$ cat src/rtl/regfile_mp.sv
`default_nettype none
// ============================================================================
// Module   : regfile_mp
// Purpose  : Parametrised multi-port integer register file with optional
//            registered read, write-to-read forwarding and a pending-write
//            scoreboard for the decode/issue stage.
// Ports    : clk_i      - clock, all state updates on the rising edge
//            regrst_i   - synchronous active-high reset
//            RS_i       - NRD packed read addresses (port k at [k*AW +: AW])
//            R_o        - NRD packed read data (port k at [k*XLEN +: XLEN])
//            RVALID_o   - per-port operand valid (no pending producer)
//            RWR_EN_i   - writeback write enable
//            RD_i/WR_i  - writeback address / data
//            ISS_EN_i   - issue strobe, marks ISS_RD_i as pending
//            ISS_RD_i   - destination register of the issued instruction
//            BUSY_o     - scoreboard, bit i = register i has a pending write
// Revision : 1.0 - initial release
// ============================================================================
module regfile_mp #(
  parameter int XLEN      = 32,
  parameter int NREGS     = 32,
  parameter int NRD       = 2,
  parameter bit SYNC_READ = 1'b0,
  parameter bit BYPASS    = 1'b1,
  localparam int AW       = $clog2(NREGS)
) (
  input  logic                clk_i,
  input  logic                regrst_i,
  input  logic [NRD*AW-1:0]   RS_i,
  output logic [NRD*XLEN-1:0] R_o,
  output logic [NRD-1:0]      RVALID_o,
  input  logic                RWR_EN_i,
  input  logic [AW-1:0]       RD_i,
  input  logic [XLEN-1:0]     WR_i,
  input  logic                ISS_EN_i,
  input  logic [AW-1:0]       ISS_RD_i,
  output logic [NREGS-1:0]    BUSY_o
);

  // Architectural state. Entry 0 is held at zero so x0 reads need no
  // special-casing in the read mux; synthesis collapses it to a constant.
  logic [XLEN-1:0]     regs_q [NREGS];
  logic [XLEN-1:0]     regs_d [NREGS];
  logic [NREGS-1:0]    busy_q;
  logic [NREGS-1:0]    busy_d;

  // Unregistered per-port read result, used directly or through a flop.
  logic [NRD*XLEN-1:0] rdata_d;
  logic [NRD-1:0]      rvalid_d;

  logic                wr_live;
  logic                iss_live;

  // Writes and issues to x0 are architecturally void.
  assign wr_live  = RWR_EN_i && (RD_i != '0);
  assign iss_live = ISS_EN_i && (ISS_RD_i != '0);

  always_comb begin
    regs_d = regs_q;
    if (wr_live) begin
      regs_d[RD_i] = WR_i;
    end
    regs_d[0] = '0;
  end

  // Clear first, then set: when a new producer issues to the register
  // being written back in the same cycle, it must remain pending.
  always_comb begin
    busy_d = busy_q;
    if (wr_live) begin
      busy_d[RD_i] = 1'b0;
    end
    if (iss_live) begin
      busy_d[ISS_RD_i] = 1'b1;
    end
    busy_d[0] = 1'b0;
  end

  always_ff @(posedge clk_i) begin
    if (regrst_i) begin
      regs_q <= '{default: '0};
      busy_q <= '0;
    end else begin
      regs_q <= regs_d;
      busy_q <= busy_d;
    end
  end

  assign BUSY_o = busy_q;

  // Per-port read: forwarding from the writeback port takes priority over
  // the stored value, and a forwarded operand is valid even though the
  // scoreboard bit only clears at the coming edge.
  for (genvar k = 0; k < NRD; k++) begin : g_port
    logic [AW-1:0] rs;
    logic          fwd;

    assign rs  = RS_i[k*AW +: AW];
    assign fwd = BYPASS && RWR_EN_i && (RD_i == rs) && (rs != '0);

    assign rdata_d[k*XLEN +: XLEN] = fwd ? WR_i : regs_q[rs];
    assign rvalid_d[k]             = !busy_q[rs] || fwd;
  end

  if (SYNC_READ) begin : g_sync_read
    logic [NRD*XLEN-1:0] r_q;
    logic [NRD-1:0]      rvalid_q;

    always_ff @(posedge clk_i) begin
      if (regrst_i) begin
        r_q      <= '0;
        rvalid_q <= '1;
      end else begin
        r_q      <= rdata_d;
        rvalid_q <= rvalid_d;
      end
    end

    assign R_o      = r_q;
    assign RVALID_o = rvalid_q;
  end else begin : g_comb_read
    assign R_o      = rdata_d;
    assign RVALID_o = rvalid_d;
  end

endmodule
`default_nettype wire
$ cat config.mk
export PLATFORM = ihp-sg13g2
export DESIGN_NAME = regfile_mp
export DESIGN_NICKNAME = d
export VERILOG_FILES = /design/src/rtl/regfile_mp.sv
export SDC_FILE = /design/constraint.sdc
export NUM_CORES = 2
export LEC_CHECK = 0
export BUFFER_PORTS_ARGS = -buffer_cell sg13g2_buf_2
export CAP_MARGIN = 20
export CORE_MARGIN = 18
export CORE_UTILIZATION = 42
export DETAILED_ROUTE_END_ITERATION = 10
export SYNTH_ARGS = -nofsm -noshare
export SYNTH_HDL_FRONTEND = slang
export SYNTH_SLANG_ARGS = --single-unit
$ cat constraint.sdc
create_clock -name clk_i -period 1.4 [get_ports clk_i]
set_clock_uncertainty 0.05 [all_clocks]
set_input_delay 0.07 -clock clk_i [delete_from_list [all_inputs] [get_ports clk_i]]
set_output_delay 0.07 -clock clk_i [all_outputs]
set_load 0.01 [all_outputs]
Word-level counts from Yosys, hierarchy flattened. Index checks and enable logic that the tools add are counted.

Flip-flop bits (word level): 1024. Bits of input ports: 56. Output and inout port bits: 98.

$lt $le $gt $ge: 10. Eq/ne operators: 2. Multiplexer cells: 21. Bitwise operators: 6. Reduce and logical (&&, ||, !) cells: 17.

Operator list (number): 1024-bit bitwise mux (1); 32-bit binary-select mux with 5-bit select (2); 32-bit two-way mux (9); 32-bit demux with 5-bit select (1); 32-bit bitwise AND (1); 32-bit NOT (1); 32-bit bitwise OR (1); 5-bit by 6-bit < comparator with 1-bit output (second input constant) (4); 5-bit nonzero test (4); 6-bit >= comparator (second input constant) (3); 5-bit NOT with 6-bit output (3); 1-bit binary-select mux with 5-bit select (2); 1-bit demux with 5-bit select (2); 5-bit == test (2); 5-bit by 1-bit >= comparator with 1-bit output (second input constant) (2); 1-bit logical AND (9); 6-bit by 1-bit < comparator with 1-bit output (second input constant) (1); 1-bit two-way mux (4); 1-bit zero test (2); 1-bit logical OR (2).

Logic depth before layout (Yosys ltp).
Depth in word-level cells: 9. Gate-level depth with buffers: 11.

Worst setup path before layout. OpenSTA, ideal clock, no wires.

Kind: input port to output port. Start: input port RS_i[5]. End: output port R_o[41]. Arrival time: 1.010 ns. Path slack: 0.270 ns. Stages on the path: 9. Buffers on the path: 5. Cells stage by stage: buf_8 -> buf_16 -> buf_16 -> buf_8 -> buf_8 -> mux4_1 -> nand2b_1 -> a221oi_1 -> nor3_2.

Longest elaborated chain between the ends: 5.

Ends and longest elaborated chain: start, declared (line 29) `input logic [NRD*AW-1:0] RS_i,`; 5-bit NOT with 6-bit output (implied by the code) (line 101) `assign rdata_d[k*XLEN +: XLEN] = fwd ? WR_i : regs_q[rs];`; 32-bit binary-select mux with 5-bit select (line 101); 32-bit two-way mux (implied by the code) (2 in series) (line 101); 32-bit two-way mux * (line 101); end, declared (line 30) `output logic [NRD*XLEN-1:0] R_o,`.

Mark *: on every way between the ends. The rest lies on a longest branch, timed or not. The select of a mux whose other input is x is not followed.

Worst setup path after layout.
Start: input port RS_i[2]. End: output port R_o[7].

The elaborated chain is that of the path after synthesis.

==> out/qor.csv <==
stage;metric;value;unit
run_status;outcome;finished with violations;
run_status;violations;fanout limit, setup timing;
floorplanning;start_util;42.2;%
synthesis;avgSynthCellArea;17.5;um2
critical_path;rr_startpoint;regs_q[565];
cts;cts.path.max_buffers;4;
timing;slew_violations;0;
power;powerDensity;517;nW/um2
critical_path;critPathSlowestCell;a221oi_1;
finish;nets;8944;
finish;diodes;0;
critical_path;cp.depth;10;
timing;tns;-20.65;ns
synthesis;mappedNetlistArea;113000;um2
timing;max_freq;490;MHz
floorplanning;die_y;556;um
placed_design;io_buffers;152;
synthesis;synth-seq-area-share;44.2;%
critical_path;cpMostUsedCell;buf_2;
critical_path;startpoint_type;input port;
synthesis;synth-seq-cells;1023;
global_routing;gr-usage-all-layers;14.6;%
cts;cts_num_sinks;1023;
critical_path;arrival;1.92;ns
drt;drc;0;
timing;rsz0062_at_grt;true;
synthesis;yosys_warnings;1;
finish;layout-drive-gt1-share;18.1;%
timing;postLayoutSetupSlackWorst;-0.641;ns
synthesis;post-synth-top-count-cell;nand2_1;
run;max_cap_viol_count;0;
floorplanning;row_count;137;
placed_design;gp_congestion;0.573;
timing;max-slew-margin-rel;77.2;%
timing;holdWs;0.0956;ns
floorplanning;n_tap_cell;0;
synthesis;ys_dominant_reg_cell;dfrbpq_1;
finish;syn2layout_area_growth;27.6;%
global_routing;grt_pass1_wl;505000;um
floorplanning;core_area;269000;um2
critical_path;r2r_setup_slack;-0.61;ns
placed_design;dp_hpwl;282000;um
drt;via_count;59700;
drt;drt_iter0_markers;5363;
timing;setup_viol;69;
global_routing;antenna_found_initial;6;
timing;layout_worst_path_cycle_share;146;%
critical_path;crit_family;buffers and inverters;
power;leakagePower;8.79;uW
cts;cts_buffers;177;
critical_path;cp_max_fo;7;
synthesis;yosysTopAreaCell;dfrbpq_1;
global_routing;grt_max_degree;17;
critical_path;end_kind;output pin;
cts;root_buffer;buf_16;
synthesis;netlist_top_cells_area;dfrbpq_1, mux4_1, nand2_1;
synthesis;synth_commonest_cells;nand2_1, a21oi_1, dfrbpq_1;
critical_path;crit_path_end;R_o[7];
drt;viasPerCell;6.72;
cts;cts_tree;built;
cts;clk_pin_slew;0.03;ns
critical_path;slowest_delay;0.48;ns
synthesis;synth_top_cell_area_share;44.2;%
power;vdd_drop_max;33900;uV
critical_path;startpoint;RS_i[2];
global_routing;grt_pass1_vias;56900;
drt;wl_per_cell;40.8;um
critical_path;path_buf_inv;6;
synthesis;syn_inst;6470;
timing;fin_crit;2.04;ns
floorplanning;dieArea;309000;um2
drt;antenna_left;0;
drt;drt_first_pass_iters;5;
drt;wirelength;363000;um
synthesis;synthDistinctLibCells;38;
critical_path;crit_type;input port to output pin;
cts;clock_latency;0.42;ns
timing;finalHoldViolCount;0;
critical_path;reg2reg_to;regs_q[565];
timing;worstMarginPinSlew;0.571;ns
cts;htree_levels;5;
global_routing;grt.overflow.total;0;
floorplanning;die_x;556;um
timing;drv_fanout;1;
critical_path;r2r_cells;23;
floorplanning;ioPinCount;154;
critical_path;crit_chain;buf_2, buf_4, buf_2, buf_1, mux4_1, mux2_1, a21oi_1, a221oi_1, buf_2, buf_8;
finish;fill_cells;14400;
critical_path;cp.required;1.28;ns
min_path;hold_class;input port to register;
how the worst min path moves through the flow:
| stage | start | endpoint | slack (ns) | depth (start not counted) |
|---|---|---|---|---|
| global placement | regs_q[754] | regs_q[754] | 0.24 | 2 |
| detailed placement | regs_q[751] | regs_q[751] | 0.25 | 2 |
| global route | WR_i[14] | regs_q[110] | 0.03 | 4 |
| finish | WR_i[14] | regs_q[174] | 0.1 | 4 |
| floorplan | BUSY_o[11] | BUSY_o[11] | 0.21 | 0 |
| CTS | WR_i[14] | regs_q[174] | 0.02 | 4 |
sequential cells by signal (all words and copies together) (netlist names):
| name | cells |
|---|---|
| BUSY_o | 31 |
| regs_q | 992 |
cell usage in the layout, fill, tap and decap left out, drive strengths merged, types with 7 or more instances in the layout:
master,count
inv,21
nor2,194
nand2,2051
mux4,405
o21ai,120
a21o,11
or2,40
and2,11
tiehi,1023
a22oi,146
nor4,15
buf,2127
a21oi,1087
nand3,29
nor3,21
xor2,7
dlygate4sd3,46
a221oi,131
mux2,193
nand4,8
dfrbpq,1023
nand2b,130
nor2b,41
cells by family (layout without fill, tap and decap cells):
group / Yosys count / after routing / synth area share, %
AND/OR/NAND/NOR: 2544 / 2544 / 16.9
multiplexers: 598 / 598 / 16.7
XOR/XNOR: 9 / 9 / 0.115
buffers and inverters: 799 / 2194 / 9.21
other: 2 / 1024 / 0.0128
AO/OA/AOI/OAI: 1495 / 1495 / 12.8
flip-flops: 1023 / 1023 / 44.2
where the power goes:
group	internal, uW	switching, uW
Clock	18400	9790
Sequential	39900	107
Combinational	3160	3510
final cells by class:
| class | instances | area, um2 | share of cell area [%] |
|---|---|---|---|
| clock inverters | 1 | 5.44 | 0.00376 |
| tie cells | 1024 | 7430 | 5.13 |
| clock buffers | 177 | 8030 | 5.54 |
| flip-flops and latches | 1023 | 50600 | 34.9 |
| inverters | 20 | 118 | 0.0814 |
| repair buffers | 1996 | 25200 | 17.4 |
| multi-input cells | 4646 | 53400 | 36.9 |
timing repair:
action | CTS | global route
resized for setup | 404 | 118
setup buffers | 134 | 42
hold endpoints to repair | 542 | 0
endpoints found under the setup margin | 66 | 69
hold buffers | 46 | 0
pin swaps | 173 | 93
tightest hold or removal path, delay by kind of cell:
kind / cells / cell delay, ns
and+or+nand+nor: 1 / 0.06
AOI/OAI and AO/OA: 1 / 0.05
buffers and inverters: 2 / 0.35
per-layer routing:
metal | vias up | wire length, um | global-route usage [%]
Metal1 | 27600 | - | -
Metal2 | 28600 | 161000 | 33.0
Metal3 | 3480 | 167000 | 24.4
Metal4 | 137 | 32800 | 1.82
Metal5 | - | 2480 | 0.246
metrics by stage:
stage | util (%) | power [uW] | setup slack (ns) | instances | area [um2]
6_report | 53.8 | 74900 | -0.641 | 8887 | 145000
2_1_floorplan | - | 44100 | 0.270 | 7492 | 121000
3_5_place_dp | 49.5 | 46500 | -0.815 | 8524 | 133000
4_1_cts | 53.7 | 74400 | -0.771 | 8870 | 144000
5_1_grt | 53.8 | 76100 | -0.881 | 8887 | 145000
3_3_place_gp | 49.5 | 46400 | -0.812 | 8515 | 133000
Power figures use the tool's default switching activity.
